Note: the PDK is modified. The flow below ran on IHP SG13G2 with a modified .lib file, in which the cells' delays, pin capacitances and power were randomly rescaled. The results are therefore not those of the original IHP SG13G2. The other PDK files (.lef, .gds, wire RC) are unchanged.

--- src/rtl/viola_pkg.sv ---
// ----------------------------------------------------------------------------
// viola_pkg
// Shared definitions for the ALU reservation station and its selector:
//   - 5-bit opcode encodings (ADD .. JAL_C) and the NOP_OP "no op" marker
//   - is_load_store(): identifies opcodes owned by the load/store buffer
//   - DEF_TAG_W: default ROB tag width (tag 0 = no dependency / no result)
// ----------------------------------------------------------------------------
package viola_pkg;

  localparam int DEF_TAG_W = 3;

  localparam logic [4:0] ADD    = 5'd0;
  localparam logic [4:0] SUB    = 5'd1;
  localparam logic [4:0] SLL    = 5'd2;
  localparam logic [4:0] SLT    = 5'd3;
  localparam logic [4:0] SLTU   = 5'd4;
  localparam logic [4:0] XOR_OP = 5'd5;
  localparam logic [4:0] SRL    = 5'd6;
  localparam logic [4:0] SRA    = 5'd7;
  localparam logic [4:0] OR_OP  = 5'd8;
  localparam logic [4:0] AND_OP = 5'd9;
  localparam logic [4:0] BEQ    = 5'd10;
  localparam logic [4:0] BNE    = 5'd11;
  localparam logic [4:0] BLT    = 5'd12;
  localparam logic [4:0] BGE    = 5'd13;
  localparam logic [4:0] BLTU   = 5'd14;
  localparam logic [4:0] BGEU   = 5'd15;
  localparam logic [4:0] JALR   = 5'd16;
  localparam logic [4:0] AUIPC  = 5'd17;
  // Loads and stores occupy 5'b10010 .. 5'b11001.
  localparam logic [4:0] LB     = 5'd18;
  localparam logic [4:0] LH     = 5'd19;
  localparam logic [4:0] LW     = 5'd20;
  localparam logic [4:0] LBU    = 5'd21;
  localparam logic [4:0] LHU    = 5'd22;
  localparam logic [4:0] SB     = 5'd23;
  localparam logic [4:0] SH     = 5'd24;
  localparam logic [4:0] SW     = 5'd25;
  localparam logic [4:0] LUI    = 5'd26;
  localparam logic [4:0] JAL_C  = 5'd27;
  localparam logic [4:0] NOP_OP = 5'b11111;

  function automatic logic is_load_store(input logic [4:0] op);
    return (op >= LB) && (op <= SW);
  endfunction

endpackage

--- src/rtl/rs_select.sv ---
// ----------------------------------------------------------------------------
// rs_select
// Combinational issue picker for the reservation station.
// Optional feature macro: RS_AGE_ORDER_EN
//   undefined : grant = lowest-index ready entry
//   defined   : grant = ready entry with the largest age, ties to lowest index
// Ports:
//   ready [DEPTH]        entries eligible to issue
//   age   [DEPTH][IDX_W] per-entry age (RS_AGE_ORDER_EN only)
//   grant [IDX_W]        selected entry index (0 when valid is low)
//   valid                at least one entry is ready
// ----------------------------------------------------------------------------
module rs_select #(
  parameter int DEPTH = 4,
  parameter int IDX_W = $clog2(DEPTH)
) (
  input  logic [DEPTH-1:0]            ready,
`ifdef RS_AGE_ORDER_EN
  input  logic [DEPTH-1:0][IDX_W-1:0] age,
`endif
  output logic [IDX_W-1:0]            grant,
  output logic                        valid
);

`ifdef RS_AGE_ORDER_EN
  logic [IDX_W-1:0] best_age;

  // Strict '>' keeps the earlier (lower) index on equal ages.
  always_comb begin
    valid    = 1'b0;
    grant    = '0;
    best_age = '0;
    for (int i = 0; i < DEPTH; i++) begin
      if (ready[i] && (!valid || age[i] > best_age)) begin
        valid    = 1'b1;
        grant    = IDX_W'(i);
        best_age = age[i];
      end
    end
  end
`else
  // Scanning downward lets the lowest ready index win the last assignment.
  always_comb begin
    valid = 1'b0;
    grant = '0;
    for (int i = DEPTH-1; i >= 0; i--) begin
      if (ready[i]) begin
        valid = 1'b1;
        grant = IDX_W'(i);
      end
    end
  end
`endif

endmodule

--- src/rtl/alu_reservation_station.sv ---
// ----------------------------------------------------------------------------
// alu_reservation_station
// Holds ALU / branch / JALR ops from the ROB until both operands are known,
// snooping the ALU and memory result buses by ROB tag, and issues one ready
// op per cycle to the ALU.
// Optional feature macro: RS_AGE_ORDER_EN (oldest-ready-first issue).
// Ports:
//   clk, rst                 clock; synchronous active-high reset / flush
//   op_in                    dispatched opcode (NOP_OP = no dispatch)
//   value1_in/query1_in      operand 1 value / producing tag (0 = ready)
//   value2_in/query2_in      operand 2 value / producing tag (0 = ready)
//   imm_in, target_in        immediate and this op's ROB tag
//   alu_num/alu_value        ALU result broadcast (tag 0 = idle)
//   mem_num/mem_value        memory result broadcast (tag 0 = idle)
//   rs_full                  registered back-pressure to the ROB
//   issue_op/v1/v2/imm/tag   registered issue to the ALU (NOP_OP, tag 0 idle)
// ----------------------------------------------------------------------------
module alu_reservation_station
  import viola_pkg::*;
#(
  parameter int DEPTH = 4,
  parameter int TAG_W = DEF_TAG_W
) (
  input  logic             clk,
  input  logic             rst,
  input  logic [4:0]       op_in,
  input  logic [31:0]      value1_in,
  input  logic [31:0]      value2_in,
  input  logic [TAG_W-1:0] query1_in,
  input  logic [TAG_W-1:0] query2_in,
  input  logic [31:0]      imm_in,
  input  logic [TAG_W-1:0] target_in,
  input  logic [TAG_W-1:0] alu_num,
  input  logic [31:0]      alu_value,
  input  logic [TAG_W-1:0] mem_num,
  input  logic [31:0]      mem_value,
  output logic             rs_full,
  output logic [4:0]       issue_op,
  output logic [31:0]      issue_v1,
  output logic [31:0]      issue_v2,
  output logic [31:0]      issue_imm,
  output logic [TAG_W-1:0] issue_tag
);

  localparam int IDX_W = $clog2(DEPTH);

  // Entry storage
  logic [DEPTH-1:0] busy;
  logic [4:0]       op_q  [DEPTH];
  logic [31:0]      v1_q  [DEPTH];
  logic [31:0]      v2_q  [DEPTH];
  logic [31:0]      imm_q [DEPTH];
  logic [TAG_W-1:0] q1_q  [DEPTH];
  logic [TAG_W-1:0] q2_q  [DEPTH];
  logic [TAG_W-1:0] tag_q [DEPTH];
`ifdef RS_AGE_ORDER_EN
  logic [DEPTH-1:0][IDX_W-1:0] age_q;
`endif

  logic [DEPTH-1:0] ready;
  logic [IDX_W-1:0] grant;
  logic             grant_valid;
  logic [IDX_W-1:0] free_idx;
  logic             free_found;
  logic             dispatch_take;
  logic             dispatch_en;
  logic [31:0]      d_v1, d_v2;
  logic [TAG_W-1:0] d_q1, d_q2;
  logic [DEPTH-1:0] next_busy;

  // Readiness is judged on registered state, so an entry woken at this edge
  // cannot issue before the following one.
  always_comb begin
    for (int i = 0; i < DEPTH; i++) begin
      ready[i] = busy[i] && (q1_q[i] == '0) && (q2_q[i] == '0);
    end
  end

  rs_select #(.DEPTH(DEPTH), .IDX_W(IDX_W)) u_select (
    .ready (ready),
`ifdef RS_AGE_ORDER_EN
    .age   (age_q),
`endif
    .grant (grant),
    .valid (grant_valid)
  );

  // Free slot comes from pre-issue occupancy: a slot issuing at this edge is
  // still seen as busy and becomes reusable only from the next edge.
  // NOTE: every combinational output gets a default at the top of the block,
  // otherwise a path that skips an assignment infers a latch.
  always_comb begin
    free_found = 1'b0;
    free_idx   = '0;
    for (int i = DEPTH-1; i >= 0; i--) begin
      if (!busy[i]) begin
        free_found = 1'b1;
        free_idx   = IDX_W'(i);
      end
    end
  end

  assign dispatch_take = (op_in != NOP_OP) && !is_load_store(op_in);
  assign dispatch_en   = dispatch_take && free_found;

  // Same-cycle bypass of a broadcast into the dispatched operands; the ALU
  // bus wins when both buses carry the same tag.
  // NOTE: blocking '=' in combinational logic, non-blocking '<=' for state.
  always_comb begin
    d_v1 = value1_in;
    d_q1 = query1_in;
    d_v2 = value2_in;
    d_q2 = query2_in;
    if (query1_in != '0 && query1_in == alu_num) begin
      d_v1 = alu_value;
      d_q1 = '0;
    end else if (query1_in != '0 && query1_in == mem_num) begin
      d_v1 = mem_value;
      d_q1 = '0;
    end
    if (query2_in != '0 && query2_in == alu_num) begin
      d_v2 = alu_value;
      d_q2 = '0;
    end else if (query2_in != '0 && query2_in == mem_num) begin
      d_v2 = mem_value;
      d_q2 = '0;
    end
  end

  always_comb begin
    next_busy = busy;
    if (grant_valid) next_busy[grant] = 1'b0;
    if (dispatch_en) next_busy[free_idx] = 1'b1;
  end

  // Control state and issue registers
  always_ff @(posedge clk) begin
    if (rst) begin
      busy      <= '0;
      rs_full   <= 1'b0;
      issue_op  <= NOP_OP;
      issue_tag <= '0;
      issue_v1  <= '0;
      issue_v2  <= '0;
      issue_imm <= '0;
    end else begin
      busy    <= next_busy;
      // One slot of headroom covers the dispatch already in flight.
      rs_full <= ($countones(next_busy) >= DEPTH - 1);
      if (grant_valid) begin
        issue_op  <= op_q[grant];
        issue_tag <= tag_q[grant];
        issue_v1  <= v1_q[grant];
        issue_v2  <= v2_q[grant];
        issue_imm <= imm_q[grant];
      end else begin
        issue_op  <= NOP_OP;
        issue_tag <= '0;
      end
    end
  end

  // Entry payload. Only the busy bits qualify these fields, so they need no
  // reset; a flush simply leaves stale contents behind idle entries.
  // NOTE: storage arrays are intentionally not reset.
  always_ff @(posedge clk) begin
    for (int i = 0; i < DEPTH; i++) begin
      if (busy[i]) begin
        if (q1_q[i] != '0 && q1_q[i] == alu_num) begin
          v1_q[i] <= alu_value;
          q1_q[i] <= '0;
        end else if (q1_q[i] != '0 && q1_q[i] == mem_num) begin
          v1_q[i] <= mem_value;
          q1_q[i] <= '0;
        end
        if (q2_q[i] != '0 && q2_q[i] == alu_num) begin
          v2_q[i] <= alu_value;
          q2_q[i] <= '0;
        end else if (q2_q[i] != '0 && q2_q[i] == mem_num) begin
          v2_q[i] <= mem_value;
          q2_q[i] <= '0;
        end
`ifdef RS_AGE_ORDER_EN
        if (age_q[i] != '1) age_q[i] <= age_q[i] + 1'b1;
`endif
      end
    end
    // The free slot is never busy, so this cannot collide with wakeup above.
    if (dispatch_en) begin
      op_q[free_idx]  <= op_in;
      v1_q[free_idx]  <= d_v1;
      q1_q[free_idx]  <= d_q1;
      v2_q[free_idx]  <= d_v2;
      q2_q[free_idx]  <= d_q2;
      imm_q[free_idx] <= imm_in;
      tag_q[free_idx] <= target_in;
`ifdef RS_AGE_ORDER_EN
      age_q[free_idx] <= '0;
`endif
    end
  end

  // The ROB must honour rs_full; a dispatch with no free slot would be lost.
  dispatch_dropped: assert property (@(posedge clk) disable iff (rst)
    !(dispatch_take && !free_found));

endmodule

--- config.mk ---
export PLATFORM = ihp-sg13g2
export DESIGN_NAME = alu_reservation_station
export DESIGN_NICKNAME = d
export VERILOG_FILES = /design/src/rtl/viola_pkg.sv /design/src/rtl/rs_select.sv /design/src/rtl/alu_reservation_station.sv
export SDC_FILE = /design/constraint.sdc
export NUM_CORES = 1
export LEC_CHECK = 0
export ABC_AREA = 1
export BUFFER_PORTS_ARGS = -buffer_cell sg13g2_buf_1
export CORE_ASPECT_RATIO = 1.5
export CORE_MARGIN = 20
export CORE_UTILIZATION = 45
export CTS_BUF_LIST = sg13g2_buf_2 sg13g2_buf_4 sg13g2_buf_8
export DETAILED_ROUTE_END_ITERATION = 10
export GPL_ROUTABILITY_DRIVEN = 0
export GPL_TIMING_DRIVEN = 0
export LIB_FILES = /design/modified/sg13g2_stdcell_typ_1p20V_25C.lib
export PLACE_DENSITY = 0.66
export SKIP_CTS_REPAIR_TIMING = 1
export SYNTH_ARGS = -nofsm -noshare
export SYNTH_HDL_FRONTEND = slang
export SYNTH_SLANG_ARGS = --single-unit
--- constraint.sdc ---
create_clock -name clk -period 1.5 [get_ports clk]
set_clock_uncertainty 0.15 [all_clocks]
set_input_delay 0.075 -clock clk [delete_from_list [all_inputs] [get_ports clk]]
set_output_delay 0.075 -clock clk [all_outputs]
set_load 0.02 [all_outputs]
--- ihp-sg13g2_excerpts/config.mk ---
# Excerpt of ihp-sg13g2/config.mk
# A value set with ?= is a default, which the design's own settings replace.
export DONT_USE_CELLS += \
sg13g2_lgcp_1 \
sg13g2_sighold \
sg13g2_slgcp_1 \
sg13g2_dfrbp_2
export IO_PLACER_V ?= Metal2
export IO_PLACER_H ?= Metal3
export MIN_ROUTING_LAYER    ?= Metal2
export MAX_ROUTING_LAYER    ?= Metal5
--- ihp-sg13g2_excerpts/tech.lef ---
# Excerpt of ihp-sg13g2/lef/sg13g2_tech.lef
LAYER Metal2
  TYPE ROUTING ;
  DIRECTION VERTICAL ;
  PITCH 0.48 ;
  WIDTH 0.20 ;
END Metal2
LAYER Metal3
  TYPE ROUTING ;
  DIRECTION HORIZONTAL ;
  PITCH 0.42 ;
  WIDTH 0.20 ;
END Metal3
LAYER Metal4
  TYPE ROUTING ;
  DIRECTION VERTICAL ;
  PITCH 0.48 ;
  WIDTH 0.20 ;
END Metal4
LAYER Metal5
  TYPE ROUTING ;
  DIRECTION HORIZONTAL ;
  PITCH 0.42 ;
  WIDTH 0.20 ;
END Metal5
# Excerpt of ihp-sg13g2/lef/sg13g2_stdcell.lef
SITE CoreSite
  CLASS CORE ;
  SIZE 0.48 BY 3.78 ;
END CoreSite
--- ihp-sg13g2_excerpts/setRC.tcl ---
# Excerpt of ihp-sg13g2/setRC.tcl
# kohm/um and pF/um, for estimates until the routed wires are extracted.
set_layer_rc -layer Metal2 -resistance 2.53519E-03 -capacitance 1.69121E-04
set_layer_rc -layer Metal3 -resistance 1.54329E-03 -capacitance 1.82832E-04
set_layer_rc -layer Metal4 -resistance 6.31424E-04 -capacitance 1.66454E-04
set_layer_rc -layer Metal5 -resistance 6.84051E-04 -capacitance 8.57431E-05
set_wire_rc -signal -resistance 2.07259E-03 -capacitance 1.73072E-04
set_wire_rc -clock -resistance 2.48603E-03 -capacitance 1.44812E-04
--- ihp-sg13g2_excerpts/modified/cells.lib ---
/* Modified .lib (not the original IHP SG13G2 values) */
/* An excerpt, not the whole library; the values are the modified ones that the flow read. It holds,
   for a selection of cell families, the type with the most total area after synthesis. It also
   covers part of the worst setup path after synthesis. Some of that path's arcs have their delay
   table, with only the index points near the path's slews and loads. Of an arc's conditions, only
   those that set its delay on the path are kept. The other tables are samples, cut to their first
   index points. Other cells, attributes and tables are omitted. */
/* /design/modified/sg13g2_stdcell_typ_1p20V_25C.lib (modified) */
library (sg13g2_stdcell_typ_1p20V_25C) {
  delay_model : table_lookup;
  capacitive_load_unit (1,pf);
  leakage_power_unit : "1pW";
  time_unit : "1ns";
  voltage_unit : "1V";
  input_threshold_pct_fall : 50;
  input_threshold_pct_rise : 50;
  nom_voltage : 1.2;
  output_threshold_pct_fall : 50;
  output_threshold_pct_rise : 50;
  slew_lower_threshold_pct_fall : 20;
  slew_lower_threshold_pct_rise : 20;
  slew_upper_threshold_pct_fall : 80;
  slew_upper_threshold_pct_rise : 80;
  power_lut_template (POWER_7x7ds1) {
    variable_1 : input_transition_time;
    variable_2 : total_output_net_capacitance;
  }
  lu_table_template (TIMING_DELAY_7x7ds1) {
    variable_1 : input_net_transition;
    variable_2 : total_output_net_capacitance;
  }
  power_lut_template (passive_POWER_7x1ds1) {
    variable_1 : input_transition_time;
  }
  cell (sg13g2_a21o_1) {
    area : 12.7008;
    pin (X) {
      direction : "output";
      function : "((A1*A2)+B1)";
      max_capacitance : 0.3;
      timing () {
        related_pin : "A1";
        timing_sense : positive_unate;
        timing_type : combinational;
        when : "!B1";
        cell_fall (TIMING_DELAY_7x7ds1) {
          index_1 ("0.0186, 0.0966");
          index_2 ("0.001, 0.0234");
          values ( \
            "0.0938719, 0.158783", \
            "0.124352, 0.189955" \
          );
        }
      }
    }
    pin (A1) {
      direction : "input";
      capacitance : 0.00282628;
    }
    pin (A2) {
      direction : "input";
      capacitance : 0.00291963;
    }
    pin (B1) {
      direction : "input";
      capacitance : 0.0027369;
    }
  }
  cell (sg13g2_a21oi_1) {
    area : 9.072;
    cell_leakage_power : 119.056;
    pin (Y) {
      direction : "output";
      function : "!((A1*A2)+B1)";
      max_capacitance : 0.3;
    }
    pin (A1) {
      direction : "input";
      capacitance : 0.00313448;
    }
    pin (A2) {
      direction : "input";
      capacitance : 0.00317147;
    }
    pin (B1) {
      direction : "input";
      capacitance : 0.00299342;
    }
  }
  cell (sg13g2_and2_1) {
    area : 9.072;
    cell_leakage_power : 114.216;
    pin (X) {
      direction : "output";
      function : "(A*B)";
      max_capacitance : 0.3;
      timing () {
        related_pin : "A";
        timing_sense : positive_unate;
        timing_type : combinational;
        cell_rise (TIMING_DELAY_7x7ds1) {
          index_1 ("0.0186, 0.0966");
          index_2 ("0.001, 0.0234");
          values ( \
            "0.0656345, 0.133731", \
            "0.0975023, 0.166563" \
          );
        }
      }
    }
    pin (A) {
      direction : "input";
      capacitance : 0.00193235;
    }
    pin (B) {
      direction : "input";
      capacitance : 0.00192745;
    }
  }
  cell (sg13g2_buf_16) {
    area : 45.36;
    pin (X) {
      direction : "output";
      function : "A";
      max_capacitance : 4.8;
      timing () {
        related_pin : "A";
        timing_sense : positive_unate;
        timing_type : combinational;
        cell_fall (TIMING_DELAY_7x7ds1) {
          index_1 ("0.0186, 0.0966");
          index_2 ("0.001, 0.3744, 0.624");
          values ( \
            "0.0871096, 0.178793, 0.228131", \
            "0.138217, 0.231685, 0.280902" \
          );
        }
      }
    }
    pin (A) {
      direction : "input";
      capacitance : 0.0163679;
    }
  }
  cell (sg13g2_buf_8) {
    area : 23.5872;
    cell_leakage_power : 748.105;
    pin (X) {
      direction : "output";
      function : "A";
      max_capacitance : 2.4;
    }
    pin (A) {
      direction : "input";
      capacitance : 0.00822315;
    }
  }
  cell (sg13g2_dfrbpq_1) {
    area : 48.9888;
    cell_leakage_power : 408.413;
    pin (Q) {
      direction : "output";
      function : "IQ";
      max_capacitance : 0.3;
      timing () {
        related_pin : "CLK";
        timing_sense : non_unate;
        timing_type : rising_edge;
        cell_rise (TIMING_DELAY_7x7ds1) {
          index_1 ("0.0186, 0.0966");
          index_2 ("0.001, 0.0234, 0.039");
          values ( \
            "0.181322, 0.257005, 0.307252", \
            "0.224904, 0.301254, 0.351635" \
          );
        }
      }
    }
    pin (CLK) {
      direction : "input";
      capacitance : 0.00268659;
      internal_power () {
        rise_power (passive_POWER_7x1ds1) {
          index_1 ("0.0186, 0.0966");
          values ( \
            "0.00916884, 0.00884821" \
          );
        }
      }
    }
    pin (D) {
      direction : "input";
      capacitance : 0.00137703;
    }
    pin (RESET_B) {
      direction : "input";
      capacitance : 0.00493406;
    }
    ff (IQ,IQN) {
      clear : "RESET_B'";
      clocked_on : "CLK";
      next_state : "D";
    }
  }
  cell (sg13g2_inv_1) {
    area : 5.4432;
    cell_leakage_power : 91.3546;
    pin (Y) {
      direction : "output";
      function : "!(A)";
      max_capacitance : 0.3;
      timing () {
        related_pin : "A";
        timing_sense : negative_unate;
        timing_type : combinational;
        cell_rise (TIMING_DELAY_7x7ds1) {
          index_1 ("0.0186, 0.0966");
          index_2 ("0.001, 0.0234, 0.039");
          values ( \
            "0.0310527, 0.128194, 0.193487", \
            "0.0601484, 0.192342, 0.260236" \
          );
        }
      }
    }
    pin (A) {
      direction : "input";
      capacitance : 0.0025807;
    }
  }
  cell (sg13g2_nand2_2) {
    area : 10.8864;
    pin (Y) {
      direction : "output";
      function : "!(A*B)";
      max_capacitance : 0.6;
      timing () {
        related_pin : "A";
        timing_sense : negative_unate;
        timing_type : combinational;
        cell_fall (TIMING_DELAY_7x7ds1) {
          index_1 ("0.0186, 0.0966");
          index_2 ("0.001, 0.0468");
          values ( \
            "0.0297021, 0.137481", \
            "0.0520707, 0.181777" \
          );
        }
      }
    }
    pin (A) {
      direction : "input";
      capacitance : 0.0041378;
    }
    pin (B) {
      direction : "input";
      capacitance : 0.00422772;
    }
  }
  cell (sg13g2_nand3_1) {
    area : 9.072;
    cell_leakage_power : 86.313;
    pin (Y) {
      direction : "output";
      function : "!(A*B*C)";
      max_capacitance : 0.3;
      internal_power () {
        related_pin : "C";
        rise_power (POWER_7x7ds1) {
          index_1 ("0.0186, 0.0966, 0.174");
          index_2 ("0.001, 0.0234");
          values ( \
            "0.00244479, 0.00245718", \
            "0.00222409, 0.00234627", \
            "0.00228634, 0.00228764" \
          );
        }
      }
    }
    pin (A) {
      direction : "input";
      capacitance : 0.00213103;
    }
    pin (B) {
      direction : "input";
      capacitance : 0.00222702;
    }
    pin (C) {
      direction : "input";
      capacitance : 0.00220459;
    }
  }
  cell (sg13g2_nor2_1) {
    area : 7.2576;
    cell_leakage_power : 62.1926;
    pin (Y) {
      direction : "output";
      function : "!(A+B)";
      max_capacitance : 0.3;
      internal_power () {
        related_pin : "B";
        rise_power (POWER_7x7ds1) {
          index_1 ("0.0186, 0.0966");
          index_2 ("0.001, 0.0234, 0.039");
          values ( \
            "0.00208262, 0.00247215, 0.00247449", \
            "0.00200484, 0.002236, 0.00226911" \
          );
        }
      }
    }
    pin (A) {
      direction : "input";
      capacitance : 0.00322312;
    }
    pin (B) {
      direction : "input";
      capacitance : 0.0030942;
    }
  }
  cell (sg13g2_nor2_2) {
    area : 10.8864;
    pin (Y) {
      direction : "output";
      function : "!(A+B)";
      max_capacitance : 0.3;
      timing () {
        related_pin : "B";
        timing_sense : negative_unate;
        timing_type : combinational;
        cell_fall (TIMING_DELAY_7x7ds1) {
          index_1 ("0.0186, 0.0966, 0.174");
          index_2 ("0.001, 0.0234, 0.039");
          values ( \
            "0.0211401, 0.0509431, 0.0696087", \
            "0.0413376, 0.0931433, 0.117101", \
            "0.0519825, 0.120764, 0.151409" \
          );
        }
      }
    }
    pin (A) {
      direction : "input";
      capacitance : 0.00615152;
    }
    pin (B) {
      direction : "input";
      capacitance : 0.00594058;
    }
  }
  cell (sg13g2_o21ai_1) {
    area : 9.072;
    cell_leakage_power : 97.5128;
    pin (Y) {
      direction : "output";
      function : "!((A1+A2)*B1)";
      max_capacitance : 0.3;
      timing () {
        related_pin : "A1";
        timing_sense : negative_unate;
        timing_type : combinational;
        cell_rise (TIMING_DELAY_7x7ds1) {
          index_1 ("0.0186, 0.0966");
          index_2 ("0.001, 0.0234, 0.039");
          values ( \
            "0.102267, 0.342149, 0.506406", \
            "0.145883, 0.391729, 0.556418" \
          );
        }
      }
    }
    pin (A1) {
      direction : "input";
      capacitance : 0.00323669;
    }
    pin (A2) {
      direction : "input";
      capacitance : 0.00320698;
    }
    pin (B1) {
      direction : "input";
      capacitance : 0.00308124;
    }
  }
  cell (sg13g2_tiehi) {
    area : 7.2576;
    cell_leakage_power : 44.7109;
    pin (L_HI) {
      direction : "output";
      function : "1";
    }
  }
  cell (sg13g2_xnor2_1) {
    area : 14.5152;
    pin (Y) {
      direction : "output";
      function : "!(A^B)";
      max_capacitance : 0.3;
      timing () {
        related_pin : "B";
        timing_sense : positive_unate;
        timing_type : combinational;
        when : "A";
        cell_rise (TIMING_DELAY_7x7ds1) {
          index_1 ("0.0186, 0.0966");
          index_2 ("0.001, 0.0234, 0.039");
          values ( \
            "0.082367, 0.163224, 0.215022", \
            "0.121401, 0.204081, 0.25636" \
          );
        }
      }
    }
    pin (A) {
      direction : "input";
      capacitance : 0.00455365;
    }
    pin (B) {
      direction : "input";
      capacitance : 0.00412153;
    }
  }
  cell (sg13g2_xor2_1) {
    area : 14.5152;
    cell_leakage_power : 284.618;
    pin (X) {
      direction : "output";
      function : "(A^B)";
      max_capacitance : 0.3;
    }
    pin (A) {
      direction : "input";
      capacitance : 0.00465367;
    }
    pin (B) {
      direction : "input";
      capacitance : 0.00415984;
    }
  }
}
Results with the modified .lib:
# Cells and area after synthesis, for the excerpt's cell types
synth_cells_by_type:
  columns: ["lib_cell", "count", "area_um2"]
  rows:
  - ["dfrbpq_1", 549, 26894.9]
  - ["nand3_1", 1309, 11875.2]
  - ["nor2_1", 384, 2786.9]
  - ["buf_8", 117, 2759.7]
  - ["a21oi_1", 176, 1596.7]
  - ["nand2_2", 116, 1262.8]
  - ["buf_16", 21, 952.6]
  - ["o21ai_1", 103, 934.4]
  - ["inv_1", 130, 707.6]
  - ["xor2_1", 20, 290.3]
  - ["nor2_2", 23, 250.4]
  - ["xnor2_1", 14, 203.2]
  - ["a21o_1", 8, 101.6]
  - ["and2_1", 9, 81.6]
  - ["tiehi", 1, 7.3]
  - ["other types (17)", 1964, 16055.2]
  - ["all cells", 4944, 66760.5]

# Slew, load and delay along the worst setup path after synthesis
# OpenSTA, ideal clock, no wires.
synth_launch:
  path_kind: "register to register"
  launch_clk_at_ns: 0.0000
synth_path_arcs:
  columns: ["lib_cell", "arc", "edge_in_out", "input_transition_ns", "load_cap_pF", "cell_delay_ns"]
  rows:
  - ["dfrbpq_1", "CLK->Q", "rise->rise", 0.0000, 0.0084, 0.1958]
  - ["buf_8", "A->X", "rise->rise", 0.0527, 0.0172, 0.1087]
  - ["xnor2_1", "B->Y", "rise->rise", 0.0328, 0.0023, 0.0942]
  - ["nand3_1", "B->Y", "rise->fall", 0.0628, 0.0057, 0.1044]
  - ["a21oi_2", "B1->Y", "fall->rise", 0.0832, 0.0084, 0.0866]
  - ["buf_8", "A->X", "rise->rise", 0.0716, 0.0151, 0.1202]
  - ["nand2_2", "A->Y", "rise->fall", 0.0326, 0.0081, 0.0510]
  - ["buf_8", "A->X", "fall->fall", 0.0416, 0.0157, 0.1093]
  - ["nand2_2", "A->Y", "fall->rise", 0.0308, 0.0084, 0.0370]
  - ["buf_8", "A->X", "rise->rise", 0.0421, 0.0192, 0.1027]
  - ["nor2_2", "B->Y", "rise->fall", 0.0334, 0.0081, 0.0357]
  - ["buf_8", "A->X", "fall->fall", 0.0323, 0.0588, 0.1242]
  - ["buf_16", "A->X", "fall->fall", 0.0520, 0.0370, 0.1179]
  - ["a21o_1", "A1->X", "fall->fall", 0.0331, 0.0014, 0.1007]
synth_path_end:
  t_arrival_ns: 1.3883
  required_time_ns: 1.2119
  slack_ns: -0.1764

Results with the modified .lib:
==> impl_metrics.tcl <==
set metrics [dict create \
    status "finished, violations left" \
    violations "hold timing, fanout limit, setup timing" \
    p_per_area_nw_per_um2 466 \
    antenna_cells 0 \
    relSlewSlack 0.810 \
    tightest_slew_ns 0.477 \
    ys_warn_count 1 \
    clk_latency_ns 0.60 \
    overflow 0 \
    dp.final_hpwl_um 199000 \
    post_route_cells_drive_above_1_share 0.206 \
    cp-end-kind "flop" \
    path_clk_slew_ns 0.05 \
    drc 0 \
    max_freq_ghz 0.421 \
    syn_avg_cell_area_um2 13.5 \
    antenna_found_initial 1 \
    drt.antenna.violating_nets 0 \
    fin_ws_ns -0.875 \
    fin_crit_sh 1.58 \
    sw_frac_of_total 0.292 \
    initial_core_util 0.454 \
    yosysUniqueCellTypes 32 \
    vias 42300 \
    switchingPower_mw 12.2 \
    htreeDepth 4 \
    cp.arrival_ns 2.67 \
    synth.largest_area_cell "dfrbpq_1" \
    die_y_um 512 \
    p_leak_nw 3620 \
    synth_xor_area_frac 0.00739 \
    drv_fanout 1 \
    cp.required_ns 1.80 \
    grt_pass1_vias 36700 \
    netlist_area_um2 66800 \
    final.min_clock_period_ns 2.38 \
    track_usage 0.168 \
    synth_top_area_frac 0.403 \
    path_max_fanout 8 \
    die_area_um2 181000 \
    detail_route.wl_per_cell_um 38.6 \
    synth_mux_area_frac 0 \
    yosysSeqAreaShare 0.403 \
    nNetsFinal 6653 \
    synthTopCellsByArea "dfrbpq_1, nand3_1, nand2_1" \
    maxCapViolations 0 \
    comb_power_share 0.275 \
    dpl_cell_area_um2 75800 \
    rows 124 \
    fillers 7892 \
    taps 0 \
    synth_most_common_cell "nand3_1" \
    clockBufferDepth 3 \
    crit_family "buffers and inverters" \
    die_x_um 354 \
    synth_simple_gate_area_frac 0.416 \
    synth-main-ff-cell "dfrbpq_1" \
    cts_buffers 86 \
    final_max_slew_viol_count 0 \
    seq_power_share 0.543 \
    root_buffer "buf_8" \
    dr.pass1.iters 5 \
    cts_tree "built" \
    hp-class "input port to flop" \
    area_delta_synth_final_pct 34.2 \
    crit_path_cell_trace "buf_1 > dlygate4sd3_1 > nor2_1 > nor2_1 > nand2_2 > nand2_2 > nand3_1 > buf_2 > buf_4 > buf_2 > buf_2 > buf_2 > nand4_1 > nand3_1" \
    wl_metal3_um 90700 \
    synth_comb_area_leader "simple AND/OR/NAND/NOR gates" \
    grt_pass1_wl_um 327000 \
    synth-compound-area-share 0.0421 \
    worst_path_most_repeated_cell "buf_2" \
    core_um2 147000 \
    wl_metal2_um 115000 \
    ys_ff_latch 549 \
    stdcell_area_um2 89600 \
    grt_max_degree 17 \
    p_int_mw 29.6 \
    synth_common_cells "nand3_1, nand2_1, dfrbpq_1, nor2_1, a21oi_1" \
    hold_violations 11 \
    port_buffers 216 \
    critPathSlowestCell "dlygate4sd3_1" \
    cp-start-kind "input port" \
    clkPwrFrac 0.182 \
    totalWireLength_um 250000 \
    grt_setup_unrepaired "yes" \
    drtIter0Drc 4580 \
    syn_inst 4944 \
    crit_path_max_incr_delay_ns 0.56 \
    vias_per_cell 6.52 \
    utilization 0.609 \
    pin_count 287 \
    critical_path_class "input port to flop" \
    cts_sinks 549 \
    hold_slack_ns -0.372 \
    setup_viol 547 \
    wl_metal4_um 44300 \
    cp_num_buf_inv 7 \
    vdd_ir_drop_max_v 0.0468 \
]
## per-stage QoR
step	instances	total power, mW	hold WS, ns	TNS [ns]	setup WS (ns)
finish	6483	41.8	-0.372	-307.18	-0.875
global route	6483	43.4	-0.501	-345.71	-0.876
CTS	6168	39.8	-0.493	-797.75	-3.02
detailed placement	6068	32.4	0.162	-888.61	-3.01
global placement	5708	31.5	0.155	-295.37	-1.30
floorplan	5492	28.5	0.0511	-27.29	-0.176
## state kept, by name (all words and copies together) (netlist names)
name       count
tag_q         12
issue_v2      32
op_q          20
rs_full        1
q2_q          12
q1_q          12
issue_imm     32
issue_tag      3
busy           4
issue_op       5
imm_q        128
v2_q         128
v1_q         128
issue_v1      32
## cell type report
class,instances,area (um2),area share
buffer,542,9300,0.104
clock buffer,97,2290,0.0255
clock inverter,3,16.3,0.000182
inverter,154,1070,0.0120
multi-input combinational,3675,32400,0.361
sequential,549,26900,0.301
tie,549,3980,0.0445
timing repair buffer,914,13600,0.152
## final timing paths
check,startpoint,to,slack (ns),cells after the start
worst max-delay path,op_in[1],v2_q[2][16]$_DFFE_PP_,-0.88,14
worst min-delay path,op_in[3],op_q[3][3]$_DFFE_PP_,-0.37,3
worst max register to register,busy[0]$_SDFF_PP0_,issue_v2[20]$_SDFFE_PP0P_,-0.81,15
worst min register to register,v2_q[0][16]$_DFFE_PP_,v2_q[0][16]$_DFFE_PP_,0.17,2
## worst register-to-register path: cells and delay by family (launching register included)
kind	cells	stage delay (ns)
buffers and inverters	8	0.93
DFF	1	0.31
and+or+nand+nor	7	0.77
## per-layer routing
| layer | up-vias | global-route usage | part of all wire |
|---|---|---|---|
| Metal5 | - | 0.0000932 | 0.0039 |
| Metal2 | 19500 | 0.415 | 0.46 |
| Metal4 | 125 | 0.0605 | 0.18 |
| Metal1 | 19200 | - | - |
| Metal3 | 3426 | 0.222 | 0.36 |
## layout by cell type (no fill, tap or decap), types with 95 or more instances in the layout
| master | count |
|---|---|
| buf_8 | 298 |
| nand3_1 | 1309 |
| nand2_2 | 326 |
| buf_2 | 208 |
| dfrbpq_1 | 531 |
| tiehi | 549 |
| nand2_1 | 1088 |
| nor2_2 | 95 |
| o21ai_1 | 103 |
| buf_4 | 130 |
| a21oi_1 | 125 |
| buf_16 | 162 |
| nor2_1 | 312 |
| nand4_1 | 105 |
| dlygate4sd3_1 | 174 |
| inv_1 | 126 |
| buf_1 | 581 |
## power groups by stage
stage	clock, mW	combinational (mW)	sequential, mW
floorplan	0	5.94	22.5
CTS	7.54	9.78	22.4
detailed placement	0	9.73	22.7
global placement	0	8.90	22.6
global route	8.09	12.4	22.9
finish	7.61	11.5	22.7
## cells by family after synthesis
group,after synthesis
and+or+nand+nor,3339
buffers and inverters,719
DFF,549
xor gates and xnor gates,34
other,1
AOI/OAI and AO/OA,302
Power figures use the tool's default switching activity.
